File: config.mk
export PLATFORM = asap7
export DESIGN_NAME = hazard_scoreboard_unit_flat
export DESIGN_NICKNAME = d
export VERILOG_FILES = /design/src/rtl/hazard_scoreboard_unit_if.sv /design/src/rtl/hazard_scoreboard_unit.sv /design/src/flat_wrapper.sv
export SDC_FILE = /design/constraint.sdc
export NUM_CORES = 1
export LEC_CHECK = 0
export ABC_AREA = 0
export BUFFER_PORTS_ARGS = -buffer_cell BUFx2_ASAP7_75t_R
export CAP_MARGIN = 25
export CORE_ASPECT_RATIO = 1.25
export CORE_MARGIN = 1
export CORE_UTILIZATION = 51
export CORNER = BC
export CTS_CLUSTER_DIAMETER = 25
export DETAILED_ROUTE_END_ITERATION = 10
export HOLD_SLACK_MARGIN = 15.0
export PLACE_DENSITY = 0.77
export SYNTH_ARGS = -nofsm -noshare
export SYNTH_HDL_FRONTEND = slang
export SYNTH_SLANG_ARGS = --single-unit
File: constraint.sdc
# times in ps, capacitances in fF
create_clock -name clk -period 200 [get_ports clk]
set_input_delay 30 -clock clk [delete_from_list [all_inputs] [get_ports clk]]
set_output_delay 30 -clock clk [all_outputs]
set_load 1 [all_outputs]
File: src/rtl/hazard_scoreboard_unit_if.sv
// ID-stage issue bus and hazard/forwarding controls shared by the scoreboard and its driver.
interface hazard_scoreboard_unit_if #(
   parameter int REG_AW     = 5,
   parameter int PIPE_DEPTH = 3,
   parameter int CNT_W      = 16
);
   localparam int FW = $clog2(PIPE_DEPTH);

   logic              id_valid;
   logic [REG_AW-1:0] id_rs;
   logic [REG_AW-1:0] id_rt;
   logic              id_uses_rt;
   logic [REG_AW-1:0] id_rd;
   logic              id_reg_write;
   logic              id_mem_read;
   logic              flush;
   logic              stall;
   logic [FW-1:0]     fwd_a;
   logic [FW-1:0]     fwd_b;
   logic              ex_valid;
   logic [CNT_W-1:0]  stall_count;
   logic [CNT_W-1:0]  flush_count;

   modport master (
      output id_valid, id_rs, id_rt, id_uses_rt, id_rd, id_reg_write, id_mem_read, flush,
      input  stall, fwd_a, fwd_b, ex_valid, stall_count, flush_count
   );

   modport slave (
      input  id_valid, id_rs, id_rt, id_uses_rt, id_rd, id_reg_write, id_mem_read, flush,
      output stall, fwd_a, fwd_b, ex_valid, stall_count, flush_count
   );
endinterface

File: src/rtl/hazard_scoreboard_unit.sv
// In-order pipeline hazard scoreboard: load-use stall, flush kill and EX operand forwarding
// from a shift register of in-flight destinations (entry 0 = EX).
module hazard_scoreboard_unit #(
   parameter int REG_AW     = 5,
   parameter int PIPE_DEPTH = 3,
   parameter int LOAD_LAT   = 1,
   parameter int BR_STAGE   = 1,
   parameter int CNT_W      = 16
) (
   input logic clk,
   input logic rst,
   hazard_scoreboard_unit_if.slave bus
);
   localparam int FW = $clog2(PIPE_DEPTH);

   if (PIPE_DEPTH < 2 || PIPE_DEPTH > 8) begin : g_bad_depth
      $error("hazard_scoreboard_unit: PIPE_DEPTH must be 2..8");
   end
   if (LOAD_LAT < 1 || LOAD_LAT > PIPE_DEPTH - 2) begin : g_bad_lat
      $error("hazard_scoreboard_unit: LOAD_LAT must be 1..PIPE_DEPTH-2");
   end
   if (BR_STAGE < 0 || BR_STAGE > PIPE_DEPTH - 1) begin : g_bad_br
      $error("hazard_scoreboard_unit: BR_STAGE must be 0..PIPE_DEPTH-1");
   end

   typedef struct packed {
      logic              valid;
      logic              wr;
      logic [REG_AW-1:0] rd;
      logic              is_load;
   } entry_t;

   entry_t [PIPE_DEPTH-1:0] ent_q, ent_d;
   logic [REG_AW-1:0]       src_a_q, src_a_d, src_b_q, src_b_d;
   logic                    use_b_q, use_b_d;
   logic [CNT_W-1:0]        stall_cnt_q, stall_cnt_d, flush_cnt_q, flush_cnt_d;

   logic [PIPE_DEPTH-1:0] live, stall_hit;
   logic [PIPE_DEPTH-1:1] rdy, ma, mb;
   logic                  stall;
   logic [FW-1:0]         fwd_a, fwd_b;

   for (genvar k = 0; k < PIPE_DEPTH; k++) begin : g_ent
      // A load at entry k still blocks the ID consumer if it won't be ready when that consumer reaches EX.
      localparam bit LD_BLK = (k < LOAD_LAT);
      assign live[k]      = ent_q[k].valid & ent_q[k].wr & (ent_q[k].rd != '0);
      assign stall_hit[k] = live[k] & ent_q[k].is_load & LD_BLK &
                            ((ent_q[k].rd == bus.id_rs) |
                             (bus.id_uses_rt & (ent_q[k].rd == bus.id_rt)));
      if (k > 0) begin : g_fwd
         localparam bit LD_RDY = (k >= LOAD_LAT + 1);
         assign rdy[k] = live[k] & (~ent_q[k].is_load | LD_RDY);
         assign ma[k]  = live[k] & (ent_q[k].rd == src_a_q);
         assign mb[k]  = live[k] & use_b_q & (ent_q[k].rd == src_b_q);
      end
   end

   assign stall = bus.id_valid & (|stall_hit) & ~bus.flush;

   // Youngest matching producer wins; if it is not yet ready nothing usable exists, so select regfile.
   always_comb begin
      fwd_a = '0;
      fwd_b = '0;
      for (int k = PIPE_DEPTH - 1; k >= 1; k--) begin
         if (ma[k]) fwd_a = rdy[k] ? FW'(k) : '0;
         if (mb[k]) fwd_b = rdy[k] ? FW'(k) : '0;
      end
      if (!ent_q[0].valid) begin
         fwd_a = '0;
         fwd_b = '0;
      end
   end

   always_comb begin
      ent_d   = '0;
      src_a_d = src_a_q;
      src_b_d = src_b_q;
      use_b_d = use_b_q;
      for (int k = 1; k < PIPE_DEPTH; k++) ent_d[k] = ent_q[k-1];
      if (bus.id_valid && !stall && !bus.flush) begin
         ent_d[0].valid   = 1'b1;
         ent_d[0].wr      = bus.id_reg_write;
         ent_d[0].rd      = bus.id_rd;
         ent_d[0].is_load = bus.id_mem_read;
         src_a_d          = bus.id_rs;
         src_b_d          = bus.id_rt;
         use_b_d          = bus.id_uses_rt;
      end
      if (bus.flush) begin
         for (int k = 0; k < PIPE_DEPTH; k++)
            if (k < BR_STAGE) ent_d[k].valid = 1'b0;
      end
      stall_cnt_d = (stall && !(&stall_cnt_q)) ? stall_cnt_q + 1'b1 : stall_cnt_q;
      flush_cnt_d = (bus.flush && !(&flush_cnt_q)) ? flush_cnt_q + 1'b1 : flush_cnt_q;
   end

   always_ff @(posedge clk or negedge rst) begin
      if (!rst) begin
         ent_q       <= '0;
         src_a_q     <= '0;
         src_b_q     <= '0;
         use_b_q     <= 1'b0;
         stall_cnt_q <= '0;
         flush_cnt_q <= '0;
      end else begin
         ent_q       <= ent_d;
         src_a_q     <= src_a_d;
         src_b_q     <= src_b_d;
         use_b_q     <= use_b_d;
         stall_cnt_q <= stall_cnt_d;
         flush_cnt_q <= flush_cnt_d;
      end
   end

   assign bus.stall       = stall;
   assign bus.fwd_a       = fwd_a;
   assign bus.fwd_b       = fwd_b;
   assign bus.ex_valid    = ent_q[0].valid;
   assign bus.stall_count = stall_cnt_q;
   assign bus.flush_count = flush_cnt_q;
endmodule

File: src/flat_wrapper.sv
// flat-port wrapper written by rule: the top's interface ports become plain ports
module hazard_scoreboard_unit_flat 
#(
   parameter int REG_AW     = 5,
   parameter int PIPE_DEPTH = 3,
   parameter int LOAD_LAT   = 1,
   parameter int BR_STAGE   = 1,
   parameter int CNT_W      = 16
)
  (clk, rst, bus_id_valid, bus_id_rs, bus_id_rt, bus_id_uses_rt, bus_id_rd, bus_id_reg_write, bus_id_mem_read, bus_flush, bus_stall, bus_fwd_a, bus_fwd_b, bus_ex_valid, bus_stall_count, bus_flush_count);
  hazard_scoreboard_unit_if #(.REG_AW(REG_AW), .PIPE_DEPTH(PIPE_DEPTH), .CNT_W(CNT_W)) bus_i ();
  input logic clk;
  input logic rst;
  input wire logic [$bits(bus_i.id_valid)-1:0] bus_id_valid;
  input wire logic [$bits(bus_i.id_rs)-1:0] bus_id_rs;
  input wire logic [$bits(bus_i.id_rt)-1:0] bus_id_rt;
  input wire logic [$bits(bus_i.id_uses_rt)-1:0] bus_id_uses_rt;
  input wire logic [$bits(bus_i.id_rd)-1:0] bus_id_rd;
  input wire logic [$bits(bus_i.id_reg_write)-1:0] bus_id_reg_write;
  input wire logic [$bits(bus_i.id_mem_read)-1:0] bus_id_mem_read;
  input wire logic [$bits(bus_i.flush)-1:0] bus_flush;
  output wire logic [$bits(bus_i.stall)-1:0] bus_stall;
  output wire logic [$bits(bus_i.fwd_a)-1:0] bus_fwd_a;
  output wire logic [$bits(bus_i.fwd_b)-1:0] bus_fwd_b;
  output wire logic [$bits(bus_i.ex_valid)-1:0] bus_ex_valid;
  output wire logic [$bits(bus_i.stall_count)-1:0] bus_stall_count;
  output wire logic [$bits(bus_i.flush_count)-1:0] bus_flush_count;
  assign bus_i.id_valid = bus_id_valid;
  assign bus_i.id_rs = bus_id_rs;
  assign bus_i.id_rt = bus_id_rt;
  assign bus_i.id_uses_rt = bus_id_uses_rt;
  assign bus_i.id_rd = bus_id_rd;
  assign bus_i.id_reg_write = bus_id_reg_write;
  assign bus_i.id_mem_read = bus_id_mem_read;
  assign bus_i.flush = bus_flush;
  assign bus_stall = bus_i.stall;
  assign bus_fwd_a = bus_i.fwd_a;
  assign bus_fwd_b = bus_i.fwd_b;
  assign bus_ex_valid = bus_i.ex_valid;
  assign bus_stall_count = bus_i.stall_count;
  assign bus_flush_count = bus_i.flush_count;
  hazard_scoreboard_unit #(.REG_AW(REG_AW), .PIPE_DEPTH(PIPE_DEPTH), .LOAD_LAT(LOAD_LAT), .BR_STAGE(BR_STAGE), .CNT_W(CNT_W)) u_core (.clk(clk), .rst(rst), .bus(bus_i));
endmodule
======== Word-level counts from Yosys, hierarchy flattened ========
Index checks and enable logic that the tools add are counted.
cells by class
  bitwise gates (word level) .............. 21
  reductions and logical operators ........ 13
  muxes and demuxes ....................... 10
  equality and inequality tests ........... 6
  add/subtract/negate cells ............... 2
operators by type and width
  operator                                        count
  adder 16 x 1 -> 16 bit (second input constant)  2
  AND reduction 16 bit                            2
  == test 5 bit                                   6
  AND 1 bit                                       18
  nonzero test 5 bit                              3
  2-to-1 mux 2 bit                                7
  2-to-1 mux 8 bit                                1
  logical AND 1 bit                               4
  logical NOT 1 bit                               4
  2-to-1 mux 1 bit                                2
  NOT 1 bit                                       2
  OR 1 bit                                        1
storage, ports and cells
  output and inout port bits .............. 38
  logic and storage cells ................. 68
  input bits .............................. 22
  register bits ........................... 66

======== Depth between registers and ports, before layout ========
Gate-level depths: netlist (run 1).
  depth after elaboration ................. 11
  depth in mapped cells ................... 7
  gate-level depth less buffers ........... 6

======== Least setup slack after synthesis (run 1) ========
No wires, ideal clock.
  path kind ............................... register -> register
  from .................................... register u_core.ent_q, in the netlist u_core.ent_d[10]
  to ...................................... register u_core.stall_cnt_q[6] (netlist: u_core.bus.stall_count[6])
  path buffers ............................ 1
  cell stages (with the launch flop) ...... 8
  slack ................................... -13.8 ps
  required time ........................... 184.8 ps
  arrival time ............................ 198.5 ps
  clock period less this slack ............ 213.8 ps
  path through ............................ DFFASRHQNx1 XNOR2x2 OR5x1 OA21x2 OR3x1 BUFx6f OR4x1 XNOR2x1
between the ends
  cells in the longest elaborated chain, start to end .. 7
  elaborated cells on any way between the ends .. 11
RTL lines
  element                                                     RTL line                                                    text
  start, declared                                             hazard_scoreboard_unit.sv:33                                entry_t [PIPE_DEPTH-1:0] ent_q, ent_d;
  start signal, assigned                                      hazard_scoreboard_unit.sv:106                               ent_q <= ent_d;
  == test 5 bit / nonzero test 5 bit (equally long branches)  hazard_scoreboard_unit.sv:49, hazard_scoreboard_unit.sv:46
  AND 1 bit (on tied branches)                                hazard_scoreboard_unit.sv:49, hazard_scoreboard_unit.sv:46
  OR 1 bit / AND 1 bit (equally long branches)                hazard_scoreboard_unit.sv:48, hazard_scoreboard_unit.sv:47
  AND 1 bit *                                                 hazard_scoreboard_unit.sv:47                                assign stall_hit[k] = live[k] & ent_q[k].is_load & LD_BLK &
  AND 1 bit * (2 in series)                                   hazard_scoreboard_unit.sv:58                                assign stall = bus.id_valid & (|stall_hit) & ~bus.flush;
  logical AND 1 bit *                                         hazard_scoreboard_unit.sv:93                                stall_cnt_d = (stall && !(&stall_cnt_q)) ? stall_cnt_q + 1'b1 : stall_cnt_q;
  end signal, assigned                                        hazard_scoreboard_unit.sv:110                               stall_cnt_q <= stall_cnt_d;
  end, declared                                               hazard_scoreboard_unit.sv:36                                logic [CNT_W-1:0] stall_cnt_q, stall_cnt_d, flush_cnt_q, flush_cnt_d;
Mark *: on every way between the ends. The rest lies on a longest branch, timed or not.
A chain may end at the register's enable or synchronous reset.

======== Final worst setup path (run 1) ========
  from .................................... register u_core.ent_q, in the netlist u_core.ent_d[18]
  to ...................................... output port bus_fwd_b[0]
between the ends
  cells in the longest elaborated chain, start to end .. 6
  elaborated cells on any way between the ends .. 9
RTL lines
  element                                               RTL line                                                    text
  nonzero test 5 bit                                    hazard_scoreboard_unit.sv:46                                assign live[k] = ent_q[k].valid & ent_q[k].wr & (ent_q[k].rd != '0);
  AND 1 bit                                             hazard_scoreboard_unit.sv:46
  AND 1 bit (on tied branches)                          hazard_scoreboard_unit.sv:52, hazard_scoreboard_unit.sv:54
  2-to-1 mux 1 bit / AND 1 bit (equally long branches)  hazard_scoreboard_unit.sv:66, hazard_scoreboard_unit.sv:54
  2-to-1 mux 2 bit *                                    hazard_scoreboard_unit.sv:66                                if (mb[k]) fwd_b = rdy[k] ? FW'(k) : '0;
  2-to-1 mux 2 bit *                                    hazard_scoreboard_unit.sv:68                                if (!ent_q[0].valid) begin
  end, declared                                         flat_wrapper.sv:24                                          output wire logic [$bits(bus_i.fwd_b)-1:0] bus_fwd_b;
Marks and branches as above.

==> summary.md, run 1 <==
| Metric | Value |
|---|---|
| Status | finished with violations |
| Failing checks | negative setup slack |
| Synth top area share | about 53% |
| Synth area leaders | DFFASRHQNx1 (53%), XNOR2x2 (12%), INVx1 (4.9%) |
| Worst Setup End Kind | primary output |
| CTS sink cnt | 66 |
| Largest net degree at the start of global routing | 31 |
| FP Rows | 39 |
| M2 wire length | 296 um |
| Fin crit share | 123% |
| Average cell area after synthesis | ~0.16 um2 |
| RSZ-0062 raised after global routing | true |
| Antenna-violating nets left | 0 |
| Clock Tree Buf Depth | 2 |
| CORE AREA | approximately 90 um2 |
| Max-slew violation count | 0 |
| Slew HR | about 83% |
| CTS H-Tree Depth | 3 |
| Ys flop type | DFFASRHQNx1 |
| Final min period | about 250 ps |
| DRC errors left | 0 |
| Drt pass-1 iters | 3 |
| Number of nets in the layout | 546 |
| PnR worst setup slack | -46.0 ps |
| HPWL Detailed | 690 um |
| Min-Delay Path Class | input pin to flip-flop |
| First-pass GRT wire length | ~1500 um |
| Max-cap violations | 0 |
| Clk_skew | approximately 4.3 ps |
| Drt first-iter violations | 41 |
| Commonest cells after routing, fill and taps aside | BUFx2 (104), DFFASRHQNx1 (66), TIEHIx1 (66) |
| CTS root buf | BUFx2 |
| Critical Path RT | 170 ps |
| Latest clock arrival within the worst-skew pair | 45 ps |
| Register area share after synthesis | between 50% and 60% |
| Post-Synthesis Cells | ~290 |
| Worst path arrival time | 216 ps |
| Post-synth top area cell | DFFASRHQNx1 |
| Vias in the first global route | approximately 3,400 |
| CP Launch Type | flip-flop |
| Average vias per placed instance | ~5.7 |
| Overall Global Routing Usage | under 10% |
| Gpl congestion | just under 0.6 |
| Pwr/cell area | 18,900 nW/um2 |
| Warnings from Yosys | 1 |
| Slew @ Worst Pin | 55.6 ps |
| FF+latch count, synth | 66 |
| Layout cell share with drive strength beyond 1 | a little under half |
| Yosys cell types | 29 |
| GR Overflow Total | 0 |
| Synth Cell Area | ~47 um2 |
| M3 WL post-DR | about 540 um |
| Final hold viol count | 0 |
| Area post-placement | 60.8 um2 |
| # IOs | 60 |
| Leakage | 37.8 nW |
| # fillers | 420 |
| Final wirelength | 953 um |
| Fmax | between 4000 and 5000 MHz |
| Crit-path max FO | 4 |
| CTS clk-pin slew, worst paths | 24 ps |
| CTS tree | built |
| Critical path class | flip-flop to primary output |
| Final setup viols | 38 |
| Die Area | around 130 um2 |
| Die height | about 13 um |
| Port bufs | 59 |
| DR WL/cell | 1.57 um |
| DR vias | about 3,500 |
| Synth-to-Final Area Change | 43.1% |
| N_diodes | 0 |
| Max VDD drop | around 6600 uV |
| Design area | slightly below 70 um2 |
| Layout Cells excl Fill | around 610 |
| Most common cell after layout, fill and taps aside | BUFx2 |
| Async set-reset flop share out of synthesis | 100% |
| Placed Cells | 541 |
| Initial Util | a little over half |
| M4 Routed Length | 90 um |
| Die width | ~11 um |
| Num CTS Buffers | 9 |
==> state kept, by name, indices dropped and copies added, names as in the netlist <==
register	count
u_core.src_a_q	5
u_core.bus.flush_count	16
u_core.bus.stall_count	16
u_core.ent_d	15
u_core.use_b_q	1
u_core.ent_q	7
u_core.bus.ex_valid	1
u_core.src_b_q	5
==> worst max-delay path, stage by stage, from the launching register on <==
cell         delay, ps
DFFASRHQNx1         54
XOR2x2              23
OR4x1               26
OR4x1               30
INVx1                8
AND3x1              18
BUFx3               12
==> layer usage <==
| layer | vias up | global-route usage, % | part of all wire (%) |
|---|---|---|---|
| M1 | 1325 | - | - |
| M5 | 0 | 2.96 | 3.3 |
| M3 | 186 | 20.0 | 56 |
| M6 | 0 | 0 | 0 |
| M7 | - | 0 | 0 |
| M4 | 42 | 3.42 | 9.4 |
| M2 | 1907 | 17.1 | 31 |
==> synthesized netlist by cell type, drive strengths merged, types with 3 or more instances <==
library cell and count:
OR2 3, BUF 4, AND4 3, AND5 6
OAI21 10, AOI21 3, OR4 12, DFFASRHQN 66
AND2 16, OA21 3, NAND2 4, INV 53
NOR2 22, OR5 3, OR3 21, XNOR2 40
XOR2 5, AO21 11
==> path summary, 6_finish.rpt <==
check                      cells after the start                                      to                       start  slack, ps
max                                            6                            bus_fwd_b[0]  u_core.ent_d[18]$_DFF_PN0_        -46
min                                            4               u_core.ent_d[8]$_DFF_PN0_             bus_id_mem_read         19
min in group asynchronous                      5              u_core.ent_q[18]$_DFF_PN0_                         rst         28
max reg2reg                                    7  u_core.bus.stall_count[10]$_DFFE_PN0P_  u_core.ent_d[11]$_DFF_PN0_        -25
max in group asynchronous                      5              u_core.ent_d[14]$_DFF_PN0_                         rst        144
min reg2reg                                    1              u_core.ent_d[22]$_DFF_PN0_  u_core.ent_d[14]$_DFF_PN0_         32
==> cell type report <==
type                       instances  area, um2  area share [%]
sequential                        66       25.0            37.1
multi-input combinational        167       20.2            30.0
timing repair buffer             161       13.2            19.5
tie                               66       2.89            4.28
inverter                          53       2.32            3.44
tap                               78       2.27            3.38
clock buffer                      15       1.41            2.10
clock inverter                     1     0.0729           0.108
==> where the power goes <==
group          switching [mW]  internal [mW]  leakage [nW]
logic                   0.177          0.261          29.2
clock network           0.170          0.154          1.07
registers              0.0513          0.458          7.47
==> kinds of logic (layout without fill, tap and decap cells) <==
family,after synthesis,after routing,synth area share [%]
flops,66,66,53.1
simple gates,91,91,18.1
buf+inv,57,230,5.95
xor+xnor,45,45,15.5
other cells,1,66,0.0929
compound gates,31,31,7.25
==> per-stage QoR <==
step / hold slack [ps] / util [%] / setup TNS, ps / setup slack [ps] / power (mW)
global placement: 33.7 / 67.7 / -292 / -20.2 / 0.907
CTS: 17.5 / 73.8 / -661 / -45.9 / 1.25
floorplan: 13.1 / - / -108 / -13.3 / 0.768
detailed placement: 34.3 / 67.7 / -350 / -22.9 / 0.914
global route: 15.5 / 75.0 / -912 / -53.5 / 1.31
finish: 18.9 / 75.0 / -783 / -46.0 / 1.27
==> timing repair <==
action,in CTS,in global routing
hold endpoints to repair,34,1
endpoints found under the setup margin,30,39
pin swaps,11,14
resized for setup,15,12
setup buffers,10,3
hold buffers,35,1
cloned,1,0
Power figures use the tool's default switching activity.
==> run 2, diff against run 1 <==
- CORE_UTILIZATION: 51 -> 53
- CTS_BUF_LIST: unset -> BUFx8_ASAP7_75t_R
- PLACE_DENSITY: 0.77 -> 0.8
==> run 2 against run 1 <==
Net effect: the flow still finishes with violations (negative setup slack); critical path depth did not move; sequential power barely moved; die area fell by 3.1%; first-iteration DRC count rose by 63%; register-to-register slack improved by 2 ps; cell count fell by 3.3%; flip-flop and latch count did not move; power rose by 5.8%; sequential share of layout area rose by 0.49 points; critical endpoint unchanged; largest cell class unchanged.
==> summary.md, run 2 (same netlist as run 1, synthesis figures left out) <==
| Metric | Value |
|---|---|
| # IOs | 60 |
| Worst hold margin | around 18 ps |
| Worst hold start | bus_id_rt[1] |
| Area occupied by multi-input gates | around 20 um2 |
| Min-Delay Path Class | input pin to flip-flop |
| PnR worst setup slack | -39.2 ps |
| R2r startpoint | u_core.ent_d[11]$_DFF_PN0_ |
| Placed Cells | 534 |
| Latest clock arrival within the worst-skew pair | ~40 ps |
| Worst path arrival time | 209 ps |
| Final wirelength | between 900 and 1000 um |
| Sequential Area | around 25 um2 |
| Critical Path RT | about 170 ps |
| Layout Cells excl Fill | slightly below 600 |
| Drt first-iter violations | 67 |
| DR vias | between 3,000 and 4,000 |
| Largest net degree at the start of global routing | 28 |
| RSZ-0062 raised after global routing | true |
| Most common cell after layout, fill and taps aside | BUFx2 |
| CTS H-Tree Depth | 3 |
| CTS tree | built |
| Clk_skew | 2.11 ps |
| Fin util | between 70 and 80% |
| # fillers | ~380 |
| Leakage | approximately 37 nW |
| Worst Setup End Kind | primary output |
| Number of nets in the layout | 529 |
| First-pass GRT wire length | 1490 um |
| Commonest cells after routing, fill and taps aside | BUFx2 (82), DFFASRHQNx1 (66), TIEHIx1 (66) |
| GR Overflow Total | 0 |
| Status | finished with violations |
| Hold endpoint | u_core.src_b_q[1]$_DFFE_PN0P_ |
| Max VDD drop | about 6800 uV |
| Average vias per placed instance | ~5.7 |
| Slew @ Worst Pin | about 81 ps |
| Pwr/cell area | between 20,000 and 25,000 nW/um2 |
| Final setup viols | 34 |
| N_diodes | 0 |
| Crit-path max FO | 4 |
| CP Launch Type | flip-flop |
| Layout cell share with drive strength beyond 1 | around 46% |
| Synth-to-Final Area Change | 41.3% |
| R2R depth | 6 |
| DRC errors left | 0 |
| Overall Global Routing Usage | under 10% |
| CTS root buf | BUFx8 |
| Vias in the first global route | about 3,400 |
| Failing checks | negative setup slack |
| HPWL Detailed | between 600 and 700 um |
| Port bufs | 59 |
| CTS clk-pin slew, worst paths | approximately 11 ps |
| Final hold viol count | 0 |
| Clock Tree Buf Depth | 2 |
| Crit path launch | u_core.ent_d[21]$_DFF_PN0_ |
| Die height | 12.5 um |
| Final min period | between 200 and 250 ps |
| Initial Util | 54.8% |
| Max-slew violation count | 0 |
| CORE AREA | about 86 um2 |
| Max-cap violations | 0 |
| DR WL/cell | about 1.6 um |
| CTS sink cnt | 66 |
| Antenna-violating nets left | 0 |
| Drt pass-1 iters | 4 |
| Fmax | between 4000 and 5000 MHz |
| Fin crit share | 120% |
| Num CTS Buffers | 9 |
| Cells on Worst Hold Path | 3 |
| FF-to-FF End | u_core.bus.stall_count[6]$_DFFE_PN0P_ |
| Die Area | between 100 and 150 um2 |
| Gpl congestion | 0.563 |
| FP Rows | 38 |
| Die width | around 10 um |
| Critical path class | flip-flop to primary output |
| Reg-to-reg slack, setup | -24 ps |
| Slew HR | between 70% and 80% |
[run 2: where the power goes]
group / switching, mW / internal, mW
combinational: 0.174 / 0.250
sequential: 0.0504 / 0.462
clock: 0.176 / 0.233
total: 0.400 / 0.945
[run 2: worst max-delay path, stage by stage (launching register included)]
cell and delay, ps:
DFFASRHQNx1 51, XOR2x2 23, OR4x1 27, OR4x1 30, INVx1 8, AND3x1 18
BUFx3 13
[run 2: repair_timing]
item	CTS	global route
setup endpoints to repair	30	37
endpoints found under the hold margin	42	0
gates cloned	1	0
hold buffers	27	0
gates resized for setup	12	12
setup buffers	7	4
pin swaps	15	10
[run 2: metrics by stage]
step                      power, mW  setup WS, ps  TNS (ps)  cell area [um2]
final                          1.35         -39.2      -666             66.5
after global routing           1.39         -43.0      -800             66.5
after CTS                      1.34         -38.5      -580             65.4
after detailed placement      0.909         -23.7      -366             60.2
after global placement        0.905         -19.6      -302             60.2
after floorplan               0.768         -13.3      -108             50.0
[run 2: how the worst max path moves through the flow]
| stage | slack, ps | endpoint |
|---|---|---|
| final | -39 | bus_fwd_b[0] |
| after global routing | -43 | bus_fwd_b[0] |
| after CTS | -38 | bus_fwd_b[0] |
| after detailed placement | -24 | u_core.bus.stall_count[6]$_DFFE_PN0P_ |
| after global placement | -20 | u_core.bus.stall_count[6]$_DFFE_PN0P_ |
| after floorplan | -13 | u_core.bus.stall_count[6]$_DFFE_PN0P_ |
[run 2: area by class of cell]
type	instances	area share [%]
tap	76	3.33
clock buffer	10	2.63
clock inverter	5	0.417
inverter	53	3.49
timing repair buffer	144	17.6
multi-input combinational	167	30.6
sequential	66	37.6
tie	66	4.34
[run 2: metal layers]
layer,vias up,global-route usage [%],routed length [um]
M7,-,0,0
M6,0,0,0
M5,0,3.47,35
M4,39,3.04,78
M3,188,20.1,508
M2,1858,17.2,297
M1,1290,-,-
==> run 3, diff against run 2 <==
- CORE_UTILIZATION: 53 -> 45
- PLACE_DENSITY: 0.8 -> 0.7
- REMOVE_ABC_BUFFERS: unset -> 1
==> run 3 against run 2 <==
Net effect: the run still ends with negative setup slack unresolved; register-to-register slack hardly changed; die area up 15%; utilization is 12 points lower; clock-buffer cell count stayed put; sequential share of layout area down 0.18 points; non-clock buffer count shrank 4; flip-flop and latch count unchanged; highest routed layer unchanged.
==> summary.md, run 3 (same netlist as run 1, synthesis figures left out) <==
| Metric | Value |
|---|---|
| M3 WL post-DR | between 400 and 500 um |
| HPWL Detailed | between 600 and 700 um |
| Latest clock arrival within the worst-skew pair | between 30 and 40 ps |
| Fmax | approximately 4300 MHz |
| Gpl congestion | between 0.5 and 0.6 |
| Layout cell share with drive strength beyond 1 | a little under half |
| Status | finished with violations |
| Slew HR | between 60 and 70% |
| Worst Setup EP | bus_fwd_b[0] |
| DRC errors left | 0 |
| Average vias per placed instance | about 5.6 |
| GR Overflow Total | 0 |
| Design area | 66.8 um2 |
| Final wirelength | 901 um |
| CTS clk-pin slew, worst paths | 12 ps |
| Worst path max stage delay | between 40 and 50 ps |
| Commonest cells after routing, fill and taps aside | BUFx2 (78), DFFASRHQNx1 (66), TIEHIx1 (66) |
| Worst path arrival time | 203 ps |
| M2 wire length | just under 300 um |
| Port bufs | 59 |
| Die width | ~11 um |
| Clk_skew | ~2.0 ps |
| CTS H-Tree Depth | 3 |
| Max-slew violation count | 0 |
| Critical-path cell list | XOR2x2, OR4x1, OR4x1, INVx1, AND3x1, BUFx3 |
| Sw Pwr | approximately 410 uW |
| R2R depth | 7 |
| First-pass GRT wire length | approximately 1500 um |
| CP Launch Type | flip-flop |
| Max VDD drop | ~10000 uV |
| Fin util | between 60% and 70% |
| DR vias | 3,315 |
| # fillers | 533 |
| Die Area | about 150 um2 |
| Leakage | ~37 nW |
| Number of nets in the layout | 525 |
| Final min period | about 230 ps |
| Min-Delay Path Class | input pin to flip-flop |
| DR WL/cell | roughly 1.5 um |
| CP dominant cell by count | OR4x1 |
| Largest net degree at the start of global routing | 31 |
| Num CTS Buffers | 9 |
| Slew @ Worst Pin | ~110 ps |
| Pwr Total | around 1.4 mW |
| PnR worst setup slack | -33.2 ps |
| Drt pass-1 iters | 3 |
| R2r startpoint | u_core.ent_d[11]$_DFF_PN0_ |
| # IOs | 60 |
| Area post-placement | roughly 60 um2 |
| FP Rows | between 40 and 50 |
| Die height | about 13 um |
| Worst Setup End Kind | primary output |
| Most common cell after layout, fill and taps aside | BUFx2 |
| CORE AREA | approximately 100 um2 |
| Failing checks | negative setup slack |
| Crit-path max FO | 3 |
| Drt first-iter violations | slightly below 70 |
| Fin crit share | 117% |
| RSZ-0062 raised after global routing | true |
| Worst hold margin | around 16 ps |
| Overall Global Routing Usage | under 10% |
| FF-to-FF End | u_core.bus.stall_count[4]$_DFFE_PN0P_ |
| Reg-to-reg slack, setup | -23 ps |
| Max-cap violations | 0 |
| CTS tree | built |
| Crit path launch | u_core.ent_d[21]$_DFF_PN0_ |
| Crit-path slowest cell | DFFASRHQNx1 |
| Pwr/cell area | between 20,000 and 25,000 nW/um2 |
| M4 Routed Length | around 66 um |
| Clock power frac | 31.1% |
| Synth-to-Final Area Change | 41.9% |
| Final hold viol count | 0 |
| Final setup viols | 34 |
| Initial Util | approximately 46% |
| Sequential share of power | around 37% |
| Sw Share | 30.3% |
| Vias in the first global route | ~3,300 |
| Antenna-violating nets left | 0 |
| Clock Tree Buf Depth | 2 |
| N_diodes | 0 |
| P_int | around 950 uW |
| Comb power frac | between 30% and 40% |
| Critical path class | flip-flop to primary output |
| CTS sink cnt | 66 |
| Critical Path RT | about 170 ps |
| CTS root buf | BUFx8 |
| Worst hold start | bus_flush |
-- run 3: cell count changes in the layout (fill, tap and decap cells not counted), moves of 2 or more --
cell | before | now
INVx1 | 55 | 53
AND2x4 | 4 | 7
BUFx2 | 82 | 78
AND2x2 | 12 | 9
-- run 3: routing by layer --
metal	GRT usage (%)	part of all wire, %
M7	0	0
M6	0	0
M5	3.72	5.3
M4	2.03	7.3
M3	17.1	54
M2	15.0	33
-- run 3: worst min-delay path by stage --
stage / endpoint / slack [ps] / cells past startpoint
floorplan: u_core.bus.ex_valid$_DFF_PN0_ / 13 / 0
global placement: u_core.ent_d[16]$_DFF_PN0_ / 33 / 1
detailed placement: u_core.ent_d[16]$_DFF_PN0_ / 34 / 1
CTS: u_core.bus.flush_count[1]$_DFFE_PN0P_ / 16 / 3
global route: u_core.bus.flush_count[1]$_DFFE_PN0P_ / 15 / 3
finish: u_core.bus.flush_count[1]$_DFFE_PN0P_ / 16 / 3
-- run 3: critical path, delay by kind of cell, from the launching register on --
| family | cells | cell delay (ps) |
|---|---|---|
| xor gates and xnor gates | 1 | 24 |
| buffers and inverters | 2 | 20 |
| DFF | 1 | 48 |
| and+or+nand+nor | 3 | 71 |
-- run 3: final cells by class --
cell class | count | area (um2) | area share, %
Inverter | 53 | 2.33 | 3.49
Multi-Input combinational cell | 167 | 20.5 | 30.7
Clock inverter | 6 | 0.394 | 0.589
Tap cell | 84 | 2.45 | 3.67
Tie cell | 66 | 2.89 | 4.32
Timing Repair Buffer | 140 | 11.5 | 17.2
Clock buffer | 10 | 1.75 | 2.62
Sequential cell | 66 | 25.0 | 37.4
-- run 3: per-stage QoR --
step | setup TNS (ps) | instances | setup slack, ps
3_5_place_dp | -327 | 538 | -22.2
4_1_cts | -558 | 586 | -34.3
3_3_place_gp | -278 | 538 | -20.5
5_1_grt | -684 | 592 | -39.5
2_1_floorplan | -331 | 352 | -19.7
6_report | -564 | 592 | -33.2
-- run 3: what timing repair did --
item	in CTS	in global routing
setup buffers	7	8
gates resized for setup	18	15
endpoints found under the setup margin	30	41
endpoints found under the hold margin	44	0
gates cloned	1	0
hold buffers	24	0
pin swaps	13	22
-- run 3: power by group through the flow --
stage	registers (mW)	clock network, mW	logic, mW
floorplan	0.529	0	0.237
global placement	0.522	0	0.368
detailed placement	0.524	0	0.372
CTS	0.514	0.430	0.402
global route	0.512	0.444	0.453
finish	0.509	0.425	0.434
